`src/rtl/donkey_ctl.sv`:
```
// donkey_ctl: per-frame motion controller for the donkey sprite.
//
// The controller reads the player controls once per video frame, on the rising
// edge of vblnk, and updates the sprite's top-left position. Horizontal motion
// is clamped to the screen. Vertical motion is a gravity-driven jump with three
// states: GROUND, AIR and LAND. All outputs are registered and change only on
// the clock edge that ends the tick cycle, so motion never changes mid-frame.
//
// Ports:
//   clk        in   system pixel clock
//   rst        in   synchronous reset, active-low (0 = reset)
//   vblnk      in   vertical blank; a frame tick is its rising edge
//   move_left  in   level, player holds left
//   move_right in   level, player holds right
//   jump       in   level, player holds jump
//   xpos       out  [10:0] sprite x position, unsigned
//   ypos       out  [10:0] sprite y position, unsigned
//   mirror     out  1 = sprite faces left
//   airborne   out  1 while the vertical FSM is in AIR

module donkey_ctl #(
    parameter int X_INIT   = 10,
    parameter int Y_GROUND = 500,
    parameter int X_MIN    = 0,
    parameter int X_MAX    = 976,
    parameter int STEP     = 2,
    parameter int JUMP_V0  = 12,
    parameter int GRAVITY  = 1
) (
    input  logic        clk,
    input  logic        rst,
    input  logic        vblnk,
    input  logic        move_left,
    input  logic        move_right,
    input  logic        jump,
    output logic [10:0] xpos,
    output logic [10:0] ypos,
    output logic        mirror,
    output logic        airborne
);

    typedef enum logic [1:0] {
        ST_GROUND = 2'd0,
        ST_AIR    = 2'd1,
        ST_LAND   = 2'd2
    } state_t;

    // 12-bit signed views of the position limits and step
    localparam logic signed [11:0] X_MIN_S    = 12'(X_MIN);
    localparam logic signed [11:0] X_MAX_S    = 12'(X_MAX);
    localparam logic signed [11:0] STEP_S     = 12'(STEP);
    localparam logic signed [11:0] Y_GROUND_S = 12'(Y_GROUND);
    localparam logic signed [11:0] X_INIT_S   = 12'(X_INIT);
    localparam logic signed [8:0]  VEL_MIN    = -9'sd128;

    state_t             state_q, state_d;
    logic               vblnk_q;
    logic               armed_q, armed_d;
    logic               tick;
    logic [10:0]        xpos_q, xpos_d;
    logic [10:0]        ypos_q, ypos_d;
    logic               mirror_q, mirror_d;
    logic signed [7:0]  vel_q, vel_d;

    logic signed [11:0] x_cur;
    logic signed [11:0] x_left;
    logic signed [11:0] x_right;
    logic signed [11:0] y_next;
    logic signed [8:0]  vel_dec;

    // ------------------------------------------------------------------
    // Frame tick detection.
    // vblnk_q is forced low in reset, so a vblnk already high at reset
    // release would look like a rising edge. armed_q blocks the tick until
    // vblnk has been seen low at least once after reset.
    // ------------------------------------------------------------------
    assign armed_d = armed_q | ~vblnk;
    assign tick    = vblnk & ~vblnk_q & armed_q;

    // ------------------------------------------------------------------
    // FSM process 1: state register
    // ------------------------------------------------------------------
    // NOTE: clocked state uses non-blocking assignments so every flop samples
    // the pre-edge values of the others, regardless of statement order.
    always_ff @(posedge clk) begin
        if (!rst) begin
            state_q <= ST_GROUND;
        end else begin
            state_q <= state_d;
        end
    end

    // ------------------------------------------------------------------
    // Datapath registers
    // ------------------------------------------------------------------
    always_ff @(posedge clk) begin
        if (!rst) begin
            vblnk_q  <= 1'b0;
            armed_q  <= 1'b0;
            xpos_q   <= X_INIT_S[10:0];
            ypos_q   <= Y_GROUND_S[10:0];
            mirror_q <= 1'b0;
            vel_q    <= 8'sd0;
        end else begin
            vblnk_q  <= vblnk;
            armed_q  <= armed_d;
            xpos_q   <= xpos_d;
            ypos_q   <= ypos_d;
            mirror_q <= mirror_d;
            vel_q    <= vel_d;
        end
    end

    // ------------------------------------------------------------------
    // FSM process 2: next-state logic
    // ------------------------------------------------------------------
    // NOTE: every signal driven from always_comb gets a default first, so no
    // path leaves it unassigned and no latch is inferred.
    always_comb begin
        state_d = state_q;
        if (tick) begin
            unique case (state_q)
                ST_GROUND: if (jump) state_d = ST_AIR;
                ST_AIR:    if (y_next >= Y_GROUND_S) state_d = ST_LAND;
                ST_LAND:   if (!jump) state_d = ST_GROUND;
                default:   state_d = ST_GROUND;
            endcase
        end
    end

    // ------------------------------------------------------------------
    // Horizontal datapath: widen to signed 12 bits so x - STEP cannot wrap
    // below zero before the clamp.
    // ------------------------------------------------------------------
    always_comb begin
        x_cur    = $signed({1'b0, xpos_q});
        x_left   = x_cur - STEP_S;
        x_right  = x_cur + STEP_S;
        xpos_d   = xpos_q;
        mirror_d = mirror_q;
        if (tick) begin
            if (move_left && !move_right) begin
                xpos_d   = (x_left < X_MIN_S) ? X_MIN_S[10:0] : x_left[10:0];
                mirror_d = 1'b1;
            end else if (move_right && !move_left) begin
                xpos_d   = (x_right > X_MAX_S) ? X_MAX_S[10:0] : x_right[10:0];
                mirror_d = 1'b0;
            end
        end
    end

    // ------------------------------------------------------------------
    // Vertical datapath: velocity is positive going up, so the new y is
    // ypos - velocity. The velocity decrement saturates at -128.
    // ------------------------------------------------------------------
    always_comb begin
        y_next  = $signed({1'b0, ypos_q}) - $signed({{4{vel_q[7]}}, vel_q});
        vel_dec = $signed({vel_q[7], vel_q}) - $signed(9'(GRAVITY));
        ypos_d  = ypos_q;
        vel_d   = vel_q;
        if (tick) begin
            unique case (state_q)
                ST_GROUND: begin
                    if (jump) vel_d = 8'(JUMP_V0);
                end
                ST_AIR: begin
                    if (y_next >= Y_GROUND_S) begin
                        ypos_d = Y_GROUND_S[10:0];
                        vel_d  = 8'sd0;
                    end else begin
                        ypos_d = (y_next < 12'sd0) ? 11'd0 : y_next[10:0];
                        vel_d  = (vel_dec < VEL_MIN) ? VEL_MIN[7:0] : vel_dec[7:0];
                    end
                end
                default: begin
                    ypos_d = ypos_q;
                    vel_d  = vel_q;
                end
            endcase
        end
    end

    // ------------------------------------------------------------------
    // FSM process 3: outputs
    // ------------------------------------------------------------------
    always_comb begin
        airborne = (state_q == ST_AIR);
    end

    assign xpos   = xpos_q;
    assign ypos   = ypos_q;
    assign mirror = mirror_q;

endmodule

```
`config.mk`:
```
export PLATFORM = ihp-sg13g2
export DESIGN_NAME = donkey_ctl
export DESIGN_NICKNAME = d
export VERILOG_FILES = /design/src/rtl/donkey_ctl.sv
export SDC_FILE = /design/constraint.sdc
export NUM_CORES = 1
export LEC_CHECK = 0
export BUFFER_PORTS_ARGS = -buffer_cell sg13g2_buf_2
export CORE_MARGIN = 17
export CORE_UTILIZATION = 53
export DETAILED_ROUTE_END_ITERATION = 16
export HOLD_SLACK_MARGIN = 0.1
export PLACE_DENSITY = 0.76
export SLEW_MARGIN = 15
export SYNTH_ARGS = -nofsm -noshare
export SYNTH_HDL_FRONTEND = slang
export SYNTH_SLANG_ARGS = --single-unit
```
`constraint.sdc`:
```
create_clock -name clk -period 1.55 [get_ports clk]
set_input_delay 0.2325 -clock clk [delete_from_list [all_inputs] [get_ports clk]]
set_output_delay 0.2325 -clock clk [all_outputs]
set_load 0.02 [all_outputs]
```
Word level (Yosys, flattened, before mapping)
Index checks and enable logic that the tools add are counted.
{ "word_totals": {"elab_cells": 53, "output_inout_bits": 24, "reg_bits": 35, "input_bits": 6} }
{ "op_classes": {"n_eq_ne": 5, "muxes": 16, "reduce_logical": 11, "bitwise": 5, "addsub": 4, "magnitude_cmp": 5} }
{ "op_table": {"columns": ["op", "count"], "rows": [
  ["$mux W11", 6],
  ["$lt A12 B1 Y1 const B", 2],
  ["$mux W8", 3],
  ["$pmux W8 S2", 1],
  ["$add A11 B2 Y12 const B", 1],
  ["$ge A12 B10 Y1 const B", 1],
  ["$gt A12 B11 Y1 const B", 1],
  ["$sub A11 B2 Y12 const B", 1],
  ["$sub A12 B8 Y12", 1],
  ["$lt A9 B8 Y1 const B", 1],
  ["$sub A8 B2 Y9 const B", 1],
  ["$mux W2", 3],
  ["$pmux W2 S3", 1],
  ["$ne A2 B2 Y1 const B", 2],
  ["$reduce_and A2 Y1", 2],
  ["$reduce_and A4 Y1", 1],
  ["$reduce_bool A2 Y1", 2],
  ["$reduce_and A3 Y1", 1],
  ["$and A1 B1 Y1", 2],
  ["$eq A2 B1 Y1 const B", 1],
  ["$eq A2 B2 Y1 const B", 1],
  ["$logic_and A1 B1 Y1", 2],
  ["$logic_not A1 Y1", 2],
  ["$logic_not A2 Y1", 1],
  ["4 further kinds", 6]
]} }

Logic depth before layout (Yosys ltp)
Gate-level depths: netlist of run 1.
{ "depth": {"word_depth": 5, "depth_mapped": 12, "ltp_nobuf": 9} }

Least setup slack after synthesis of run 1
Ideal clock, no wire load.
{ "synth_path": {"path_kind": "register to register", "start": "reg ypos_q[1], in the netlist ypos[1]", "end": "reg ypos_q[6], in the netlist ypos[6]", "setup_time_ns": 0.129, "arrival_ns": 1.602, "setup_slack_ns": -0.181, "n_path_buf": 2, "stages_incl_launch_ff": 12, "synth_period_minus_slack_ns": 1.731, "t_required_ns": 1.421, "path_cell_list": "dfrbpq_1 nand2b_2 a221oi_1 or2_1 buf_8 a22oi_1 or4_1 a221oi_1 o21ai_1 buf_4 and3_1 o21ai_1"} }
{ "synth_via": {"elab_chain_cells": 4, "elab_cells_between_ends": 5, "cone_classes": "add/sub: 1; order compare: 2; mux: 2"} }
{ "synth_lines": {"columns": ["element", "line", "text"], "rows": [
  ["start: declaration", "61", "logic [10:0] ypos_q, ypos_d;"],
  ["start signal: assignment", "101", "ypos_q <= Y_GROUND_S[10:0];"],
  ["start signal: assignment", "108", "ypos_q <= ypos_d;"],
  ["$sub A12 B8 Y12 *", "157", "y_next = $signed({1'b0, ypos_q}) - $signed({{4{vel_q[7]}}, vel_q});"],
  ["$lt A12 B1 Y1", "171", "ypos_d = (y_next < 12'sd0) ? 11'd0 : y_next[10:0];"],
  ["$mux W11", "171", null],
  ["$mux W11 *", "167", "if (y_next >= Y_GROUND_S) begin"]
]} }
Every way passes the cells marked *; elsewhere a longest branch is shown, timed or not.
A chain may end at the register's enable or synchronous reset.

Worst setup path in the final report of run 1
{ "layout_path": {"start": "reg ypos_q[0], in the netlist ypos[0]", "end": "reg ypos_q[1], in the netlist ypos[1]"} }
Same word-level chain as after synthesis.

==> results of run 1 <==
cell usage in the layout, fill, tap and decap left out, types with 2 or more instances in the layout:
cell type	count
a22oi_1	9
or4_1	3
and3_1	11
or2_1	2
dfrbpq_2	3
inv_1	13
nand4_1	9
nor4_1	2
buf_1	123
or3_1	2
nand3b_1	3
and2_1	11
tielo	3
nand2b_1	16
tiehi	32
xnor2_1	7
buf_4	10
xor2_1	7
nor4_2	2
buf_2	41
a21oi_1	30
nor2b_1	7
nand2_1	23
dfrbpq_1	29
nor2_1	29
nor2b_2	2
nor3_2	6
nor2_2	4
a21oi_2	4
o21ai_1	46
nand3_1	24
nand2b_2	2
a21o_1	12
a221oi_1	7
nor3_1	15
critical path: stages (launching register included):
cell and delay (ps):
dfrbpq_2 190, nand2b_2 110, a221oi_1 180, or2_1 150
buf_2 100, nor2_2 30, or4_1 200, a221oi_1 150
buf_2 130, buf_1 70, o21ai_1 80, buf_2 140
buf_1 80, nand4_1 40, nand3_1 70
per-layer routing:
metal / routed length (um) / up-vias
Metal1: - / 1680
Metal2: 6009 / 1436
Metal3: 4772 / 149
Metal4: 807 / 2
Metal5: 4 / -
repair_timing:
item,4_1_cts,5_1_grt
cloned,0,0
resized for setup,9,7
setup buffers,21,8
setup endpoints to repair,19,24
pin swaps,19,17
logic make-up after synthesis:
kind of cell              after synthesis  share of synthesized area
xor gates and xnor gates               14                    0.04109
and+or+nand+nor                       176                     0.3265
DFF                                    32                     0.3170
buffers and inverters                  43                    0.08328
AOI/OAI and AO/OA                     109                     0.2215
other                                   2                   0.002935
muxes                                   2                   0.007704
Yosys cell counts:
library cell    n  area share
or2_1           2      0.0037
nor3_2          1      0.0033
o21ai_1        46       0.084
inv_1          13       0.014
nor4_1          4      0.0088
tielo           1      0.0015
buf_2           4      0.0073
and2_1         12       0.022
nand2b_2        2      0.0059
nand2_1        24       0.035
and4_1          1      0.0029
nand4_1         9       0.020
nor3_1         20       0.037
inv_2           1      0.0015
a221oi_1        7       0.021
xnor2_1         7       0.021
buf_4           6       0.018
mux2_1          1      0.0037
xor2_1          7       0.021
nand2b_1       16       0.029
nand3_1        24       0.044
nor2_1         33       0.048
nand3b_1        3      0.0077
a21oi_2         1      0.0029
and3_1         11       0.028
a22oi_1         9       0.020
a21oi_1        33       0.061
a21o_1         13       0.033
buf_8           4       0.019
tiehi           1      0.0015
nor2b_1         9       0.017
mux2_2          1      0.0040
or4_1           3      0.0088
dlygate4sd2_1   1      0.0029
dfrbpq_1       32        0.32
or3_1           2      0.0051
buf_1          14       0.021
cell type report:
class	count	area (um2)
clock buffer	14	166.9
fill	488	2678
multi-input combinational	301	3055
tie	35	254.0
timing repair buffer	161	1266
inverter	14	78.02
sequential	32	1573
registers in the layout, summed over array words and instances (netlist names):
signal   flops
armed_q      1
mirror       1
state_q      2
vblnk_q      1
vel_q        8
xpos        10
ypos         9
power groups by stage:
stage	logic [mW]	registers (mW)	clock network (mW)
after floorplan	0.149	1.13	0
after global placement	0.206	1.13	0
after detailed placement	0.211	1.13	0
after CTS	0.220	1.12	0.463
after global routing	0.261	1.12	0.500
final	0.236	1.12	0.460
metrics by stage:
stage                     total power [mW]  hold slack [ps]  TNS (ps)
final                                1.813            163.6     -4947
after CTS                            1.799            153.1     -3166
after floorplan                      1.279            287.0     -2138
after detailed placement             1.340            314.3     -3723
after global routing                 1.878            148.4     -7348
after global placement               1.334            304.0     -2757
worst max path at each step:
stage,startpoint,to,depth (start not counted)
floorplan,ypos[0]$_SDFFE_PN0P_,ypos[6]$_SDFFE_PN1P_,11
CTS,ypos[0]$_SDFFE_PN0P_,vel_q[0]$_SDFFE_PN0P_,11
global placement,ypos[0]$_SDFFE_PN0P_,vel_q[0]$_SDFFE_PN0P_,11
finish,ypos[0]$_SDFFE_PN0P_,ypos[1]$_SDFFE_PN0P_,14
global route,ypos[0]$_SDFFE_PN0P_,ypos[4]$_SDFFE_PN1P_,13
detailed placement,ypos[0]$_SDFFE_PN0P_,ypos[4]$_SDFFE_PN1P_,11
==> results.md, run 1 <==
* Drc violations at 0
* Max-fanout violation count at 0
* Initial drt markers at 216
* Worst-Margin Slew at 309.9 ps
* Final Slew Violations at 0
* Die width at 130.6 um
* GR Util Metal4 at 0.001661
* Die Ht at 130.6 um
* CTS tree: done
* WHS Path Cells at 2
* Seq cells post-synth at 32
* Fin. Hold Viols at 0
* Global Route Usage Sum at 0.09282
* FF-to-FF path depth at 14
* Violated checks: negative setup slack
* Number of well taps at 0
* P per Cell Area at 283.5 nW/um2
* Worst setup margin at -295.1 ps
* Final worst path period share at 1.190
* Total CTS buffers at 9
* Root Buffer: buf_4
* Worst r2r dst: ypos[1]$_SDFFE_PN0P_
* Worst-case clock buffer depth at 2
* Largest net degree at the start of global routing at 9
* Num ports at 30
* Max Fanout on Critical Path at 8
* Sw frac at 0.2012
* Synth Warn # at 1
* Fin nets at 560
* Antenna diodes at 0
* Placed Area at 5958 um2
* WL per Instance at 20.82 um
* Status: finished with violations
* DR vias/cell at 5.865
* Fin Clk Skew at 9.189 ps
* Initial core utilization at 0.5452
* Routed wire length at 11.59 mm
* Post-Layout Cell Count at 557
* MaxCap Viol Count at 0
* FF-to-FF setup slack at -300 ps
* Sw power at 364.6 uW
* Drt first pass iters at 4
* CP arrival at 1940 ps
* Fmax at 542.0 MHz
* Mapped Avg Cell Area at 13.08 um2
* Reg power frac at 0.616
* Synth Instances at 378
* Final setup violation count at 19
* Via count of the first global-routing pass at 3,122
* Worst Hold Endpoint: armed_q$_SDFF_PN0_
* Post-synthesis sequential area ratio at 0.3170
* Tmin final at 1845 ps
* GR Overflow Total at 0
* Initial antenna violation count at 0
* Die area at 17,060 um2
* Util after Layout at 0.7048
* Via count at 3,267
* Metal2 usage at 0.2497
* Req. time, crit path at 1640 ps
* Antenna Nets Post-Route at 0
* Gpl congestion at 0.4853
* Logic pwr share at 0.130
* Leakage at 192.7 nW
* Fraction of layout cells with a size suffix above 1 at 0.1436
* RSZ-0062 raised after global routing: true
* I/O Buffers at 26
* Design Area, Final at 6394 um2
* Hold wc startpoint: vblnk
* Synth unique cells at 37
* GRT busiest layer: Metal2
* Cell Int Power at 1.448 mW
* WS Path Type: reg -> reg
* Max-slew headroom at 0.8764
* First-pass GRT wire length at 18.63 mm
* Mapped Area at 4946 um2
* Dpl cells at 517
* Clk Latency, worst-skew pair at 220 ps
* Clock power frac at 0.254
* CTS sink cnt at 32
* VDD IR-drop max at 4.573 mV
* Area of the core at 9072 um2
* Reg clk slew, reported paths at 40 ps
* Grt Metal3 use at 0.1355
* Crit end category: flip-flop
* Post-DP HPWL at 8.642 mm
* Site Rows at 25
* H-tree depth at 3
* Origin of the critical flop-to-flop path: ypos[0]$_SDFFE_PN0P_
* Area delta synth->final at 29.27%
* CP Launch Type: flip-flop
* Post-place setup slack at -238.7 ps
* CTS Hold Bufs at 0
* Worst Hold Class: in -> reg
Power figures use the tool's default switching activity.
==> run 2, diff against run 1 <==
- ABC_AREA: unset -> 1
- CTS_CLUSTER_DIAMETER: unset -> 50
- PLACE_DENSITY: 0.76 -> 0.78
==> results.md, run 2 <==
* Status: finished with violations
* Violated checks: negative setup slack
* Fin nets at 445 (-21%)
* Die width at 121.3 um (-7.2%)
* Worst-Margin Slew at 200.9 ps (-109.0 ps)
* Mapped Area at 4035 um2 (-18%)
* Antenna diodes at 0 (unchanged)
* DRT Metal2 WL at 4.375 mm (-27%)
* Fill cells at 381 (-22%)
* Total CTS buffers at 9 (unchanged)
* Drt first pass iters at 4 (unchanged)
* Top FF cell, synth: dfrbpq_1
* Initial antenna violation count at 0 (unchanged)
* VDD IR-drop max at 5.245 mV (+15%)
* GR Overflow Total at 0 (unchanged)
* Fin Setup TNS at -767.5 ps (+4180 ps)
* Antenna Nets Post-Route at 0 (unchanged)
* Initial drt markers at 141 (-35%)
* Complex-gate fraction of the synthesized area at 0.1645 (-0.05697)
* Synth top area share at 0.3885 (+0.07153)
* Synth area leaders: dfrbpq_1, nand2_1, xnor2_1
* Via count at 2,286 (-30%)
* Die area at 14,700 um2 (-14%)
* Xor/xnor share of the synthesized area at 0.08274 (+0.04165)
* Post-synthesis sequential area ratio at 0.3885 (+0.07153)
* Global Route Usage Sum at 0.07616 (-0.01666)
* Req. time, crit path at 1660 ps (+20 ps)
* MaxCap Viol Count at 0 (unchanged)
* Clock power frac at 0.257 (+0.003)
* Fmax at 616.1 MHz (+14%)
* Cell Int Power at 1.482 mW (+2.3%)
* Final worst path period share at 1.047 (-0.1431)
* Worst r2r dst: state_q[0]$_SDFFE_PN0P_
* Drc violations at 0 (unchanged)
* Final setup violation count at 16 (-3)
* Final Slew Violations at 0 (unchanged)
* Synth top cells by count: nand2_1, inv_1, dfrbpq_1
* Crit end category: flip-flop
* Placed Area at 4785 um2 (-20%)
* I/O Buffers at 26 (unchanged)
* Simple-Gate Fraction of Synth Area at 0.2864 (-0.04008)
* Number of well taps at 0 (unchanged)
* Area delta synth->final at 28.96%
* Initial core utilization at 0.5585 (+0.01331)
* Top-count cell post-synth: nand2_1
* Reg power frac at 0.604 (-0.012)
* Largest family of logic cells by synthesized area: simple AND/OR/NAND/NOR gates
* FF-to-FF path depth at 20 (+6)
* Metal2 usage at 0.2087 (-0.04100)
* CP arrival at 1730 ps (-210 ps)
* CTS tree: done
* Area of the multi-input gates at 2215 um2 (-27%)
* Worst setup margin at -73.24 ps (+221.9 ps)
* Max FFs per register at 10 (unchanged)
* Fin. Hold Viols at 0 (unchanged)
* RSZ-0062 raised after global routing: true
* Most frequent cells in the layout: buf_1, nand2_1, inv_1
* CTS Hold Bufs at 0 (unchanged)
* GRT busiest layer: Metal2
* Seq cells post-synth at 32 (unchanged)
* Area of the core at 7225 um2 (-20%)
* WS Path Type: reg -> reg
* Yosys top cell by area: dfrbpq_1
* Synth Warn # at 1 (unchanged)
* P per Cell Area at 360.3 nW/um2 (+27%)
* Origin of the critical flop-to-flop path: vel_q[0]$_SDFFE_PN0P_
* Final Power at 1.875 mW (+3.4%)
* Synth Instances at 311 (-18%)
* FF-to-FF setup slack at -70 ps (+220 ps)
* Fraction of layout cells with a size suffix above 1 at 0.2185 (+0.07484)
* Reg clk slew, reported paths at 40 ps (about the same)
* Site Rows at 22 (-12%)
* Logic pwr share at 0.139 (+0.009)
* Storage cell area at 1577 um2 (+0.23%)
* GR Util Metal4 at 0.003231 (+0.001570)
* Clk Latency, worst-skew pair at 230 ps (about the same)
* Commonest non-fill, non-tap cell in the layout: buf_1
* Gpl congestion at 0.4796 (-1.2%)
* Mux cell area share after synthesis at 0 (-0.007704)
* Sw frac at 0.2097 (+0.008527)
* Worst Hold Endpoint: armed_q$_SDFF_PN0_
* DR vias/cell at 5.149 (-12%)
* CTS sink cnt at 32 (unchanged)
* WHS Path Cells at 2 (unchanged)
* Fin Clk Skew at 8.207 ps (-0.9818 ps)
* Grt Metal3 use at 0.1055 (-0.02999)
* H-tree depth at 3 (unchanged)
* Largest net degree at the start of global routing at 9 (unchanged)
* Die Ht at 121.3 um (-7.2%)
* Tmin final at 1623 ps (-221.9 ps)
* Max Fanout on Critical Path at 6 (-2)
* WL per Instance at 17.68 um (-15%)
* Num ports at 30 (unchanged)
* Via count of the first global-routing pass at 2,143 (-31%)
* Metal3 wire length at 2.999 mm (-37%)
* Root Buffer: buf_4
* Max-fanout violation count at 0 (unchanged)
* First-pass GRT wire length at 12.40 mm (-33%)
* Worst-case clock buffer depth at 2 (unchanged)
* CP Launch Type: flip-flop
* Sw power at 393.1 uW (+7.8%)
* Post-DP HPWL at 5.868 mm (-32%)
* Design Area, Final at 5204 um2 (-19%)
* Max-slew headroom at 0.9199 (+0.04349)
* Synth unique cells at 28 (-24%)
* Worst Hold Class: in -> reg
* Mapped Avg Cell Area at 12.98 um2 (-0.84%)
* Routed wire length at 7.848 mm (-32%)
* Leakage at 149.6 nW (-22%)
* Hold wc startpoint: vblnk
* Metal4 wire length at 455 um (-44%)
## run 2: cell count changes after synthesis, moves of 13 or more
cell / delta
nand2_2: +15
nand3_1: -13
nand2_1: +25
inv_1: +28
o21ai_1: -21
nor3_1: -19
xnor2_1: +16
## run 2: power groups by stage
stage | Clock (mW) | Combinational (mW) | Sequential (mW)
floorplan | 0 | 0.160 | 1.15
global placement | 0 | 0.229 | 1.14
detailed placement | 0 | 0.234 | 1.14
CTS | 0.493 | 0.244 | 1.13
global route | 0.529 | 0.289 | 1.13
finish | 0.483 | 0.260 | 1.13
## run 2: worst max-delay path: stages, from the launching register on
cell      delay [ps]
dfrbpq_2         200
inv_4             30
nor2_2            70
o21ai_1           80
nand2_1           60
nand2_2           60
nand2_2           30
nand2_2           50
buf_1             80
xnor2_1          110
a21oi_1           90
nand2_1           70
nor2_2            60
nor2b_2          110
nand2_2           50
nand2_2           50
nand2_2           90
nand2_2           50
nand2b_2          60
nor2_1            60
nor2_1            40
## run 2: routing by layer
metal / up-vias / part of all wire
Metal1: 1254 / -
Metal2: 940 / 0.56
Metal3: 89 / 0.38
Metal4: 3 / 0.058
Metal5: - / 0.0022
## run 2: layout make-up
| type | instances | share of cell area |
|---|---|---|
| Inverter | 45 | 0.05126 |
| Clock buffer | 16 | 0.03487 |
| Multi-Input combinational cell | 226 | 0.4257 |
| Timing Repair Buffer | 90 | 0.1363 |
| Tie cell | 35 | 0.04881 |
| Sequential cell | 32 | 0.3030 |
## run 2: kinds of logic after synthesis
logic type,Yosys count
simple gates,136
other cells,2
compound gates,67
xor+xnor,23
buf+inv,51
flops,32
## run 2: stage by stage
stage            util  hold WS, ps  std cells  setup slack [ps]
5_1_grt        0.7202        154.1        444            -261.8
3_5_place_dp   0.6622        284.5        407            -39.67
4_1_cts        0.6964        151.9        430            -34.57
2_1_floorplan       -        269.3        344             8.741
6_report       0.7202        160.6        444            -73.24
3_3_place_gp   0.6622        280.2        407            -3.231
## run 2: worst max path at each step
| stage | from | endpoint | slack, ps | cells after the start |
|---|---|---|---|---|
| after floorplan | xpos[1]$_SDFFE_PN1P_ | xpos[3]$_SDFFE_PN1P_ | 9 | 13 |
| after global routing | vel_q[1]$_SDFFE_PN0P_ | vel_q[4]$_SDFFE_PN0P_ | -260 | 21 |
| after CTS | vel_q[1]$_SDFFE_PN0P_ | vel_q[4]$_SDFFE_PN0P_ | -30 | 20 |
| after global placement | vel_q[0]$_SDFFE_PN0P_ | vel_q[0]$_SDFFE_PN0P_ | -3 | 21 |
| after detailed placement | vel_q[0]$_SDFFE_PN0P_ | vel_q[4]$_SDFFE_PN0P_ | -40 | 22 |
| final | vel_q[0]$_SDFFE_PN0P_ | state_q[0]$_SDFFE_PN0P_ | -70 | 20 |
## run 2: repair_timing
item / 4_1_cts / 5_1_grt
setup buffers: 7 / 15
cloned: 0 / 0
pin swaps: 3 / 13
resized for setup: 5 / 24
endpoints found under the setup margin: 13 / 29
hold endpoints to repair: 0 / 0
==> run 3, diff against run 2 <==
- PLACE_DENSITY: 0.78 -> 0.75
- clock period: 1.55 -> 1.79 ns (I/O delays scaled with it)
==> results.md, run 3 (synthesis results as in run 2) <==
* CP max stage cell: dfrbpq_2
* Crit end category: flip-flop
* Final Slew Violations at 0 (unchanged)
* Max Fanout on Critical Path at 5 (-1)
* H-tree depth at 3 (unchanged)
* CP Launch Type: flip-flop
* Drc violations at 0 (unchanged)
* Max FFs per register at 10 (unchanged)
* Worst Hold Class: in -> reg
* Die area at 14,700 um2 (unchanged)
* Tmin final at 1674 ps (+50.91 ps)
* Antenna diodes at 0 (unchanged)
* Final setup violation count at 0 (-16)
* Reg clk slew, reported paths at 40 ps (about the same)
* GR Overflow Total at 0 (unchanged)
* Storage cell area at 1575 um2 (-0.11%)
* Largest net degree at the start of global routing at 9 (unchanged)
* MaxCap Viol Count at 0 (unchanged)
* Fmax at 597.3 MHz (-3.0%)
* WL per Instance at 19.22 um (+8.7%)
* Via count of the first global-routing pass at 2,018 (-5.8%)
* Worst path buffer plus inverter count at 2 (unchanged)
* Top delay family on crit path: simple AND/OR/NAND/NOR gates
* Top cell by count, worst path: nand2_2
* CTS Hold Bufs at 0 (unchanged)
* Via count at 2,164 (-5.3%)
* RSZ-0062 raised after global routing: true
* Die width at 121.3 um (unchanged)
* Area delta synth->final at 19.78%
* Num ports at 30 (unchanged)
* Status: finished, final reports clean
* Site Rows at 22 (unchanged)
* Gpl congestion at 0.4743 (-1.1%)
* Final worst path period share at 0.9353 (-0.1120)
* Clk Latency, worst-skew pair at 230 ps (about the same)
* Drt first pass iters at 4 (unchanged)
* Post-DP HPWL at 5.810 mm (-0.99%)
* CTS sink cnt at 32 (unchanged)
* CP Cell Sequence: inv_2 > nor2_2 > o21ai_1 > nand2_1 > nand2_2 > nand2_2 > nand2_2 > nand2_2 > nand2_1 > nand2_1 > nand2_2 > nand2_2 > nand2_1 > nand2_2 > nor2b_2 > nand2_2 > nand2_2 > nand2_2 > buf_4 > nand2_2 > nand2b_2 > nor2_1 > nor2_1
* Initial antenna violation count at 0 (unchanged)
* WS Path Type: reg -> reg
* Total CTS buffers at 9 (unchanged)
* Number of well taps at 0 (unchanged)
* DR vias/cell at 5.424 (+5.3%)
* Max-fanout violation count at 0 (unchanged)
* Leakage at 168.3 nW (+12%)
* Worst-Margin Slew at 224.2 ps (+23.30 ps)
* I/O Buffers at 26 (unchanged)
* Die Ht at 121.3 um (unchanged)
* Routed wire length at 7.668 mm (-2.3%)
* Commonest non-fill, non-tap cell in the layout: nand2_1
* CTS tree: done
* Max-slew headroom at 0.9106 (-0.009292)
* Global Route Usage Sum at 0.07320 (-0.002962)
* Hold Slack at 193.5 ps (+32.84 ps)
* Antenna Nets Post-Route at 0 (unchanged)
* VDD IR-drop max at 3.131 mV (-40%)
* Fraction of layout cells with a size suffix above 1 at 0.1980 (-0.02047)
* Root Buffer: buf_4
* Area of the core at 7225 um2 (unchanged)
* Design Area, Final at 4834 um2 (-7.1%)
* Initial core utilization at 0.5585 (unchanged)
* Req. time, crit path at 1900 ps (+240 ps)
* Most frequent cells in the layout: nand2_1, inv_1, tiehi
* Fin nets at 407 (-8.5%)
* First-pass GRT wire length at 11.87 mm (-4.2%)
* Worst-case clock buffer depth at 2 (unchanged)
* CP arrival at 1780 ps (+50 ps)
* Placed Area at 4549 um2 (-4.9%)
* Fin. Hold Viols at 0 (unchanged)
* Fin Clk Skew at 5.759 ps (-2.449 ps)
* Slowest stage delay, CP at 190 ps (about the same)
* P per Cell Area at 323.6 nW/um2 (-10%)
* Fill cells at 401 (+5.2%)
* Initial drt markers at 158 (+12%)
* Area of the multi-input gates at 2185 um2 (-1.4%)
run 3: changes by cell type in the layout (fill, tap and decap cells not counted), sizes merged:
cell / before / now
buf: 106 / 61
run 3: layout make-up:
| type | instances | area share |
|---|---|---|
| Clock buffer | 9 | 0.02703 |
| Inverter | 45 | 0.05293 |
| Multi-Input combinational cell | 226 | 0.4520 |
| Sequential cell | 32 | 0.3258 |
| Tie cell | 35 | 0.05255 |
| Timing Repair Buffer | 52 | 0.08971 |
run 3: power breakdown:
group	switching (mW)	internal [mW]
clock network	0.178	0.184
registers	0.0140	0.968
logic	0.131	0.0889
run 3: path summary, 6_finish.rpt:
kind                         start                 endpoint  slack (ps)  cells after the start
min                          vblnk       armed_q$_SDFF_PN0_         190                      2
max          vel_q[1]$_SDFFE_PN0P_  state_q[0]$_SDFFE_PN0P_         120                     23
max reg2reg  vel_q[1]$_SDFFE_PN0P_  state_q[0]$_SDFFE_PN0P_         120                     23
min reg2reg     armed_q$_SDFF_PN0_       armed_q$_SDFF_PN0_         300                      2
run 3: through the flow:
stage / std cells / power [mW] / setup slack, ps / util / setup TNS [ps]
after global placement: 375 / 1.175 / 114.8 / 0.6296 / 0
after global routing: 399 / 1.627 / -44.29 / 0.6690 / -183.4
after floorplan: 344 / 1.132 / 237.6 / - / 0
final: 399 / 1.564 / 115.8 / 0.6690 / 0
after detailed placement: 375 / 1.179 / 45.70 / 0.6296 / 0
after CTS: 384 / 1.537 / 26.60 / 0.6477 / 0
run 3: routing by layer:
layer | track usage | part of all wire | routed length (um)
Metal5 | 0 | 0 | 0
Metal3 | 0.09928 | 0.39 | 3007
Metal4 | 0 | 0.057 | 437
Metal2 | 0.2065 | 0.55 | 4224
run 3: what timing repair did:
item | CTS | global route
endpoints found under the hold margin | 0 | 0
endpoints found under the setup margin | 0 | 23
setup buffers | 0 | 15
resized for setup | 0 | 12
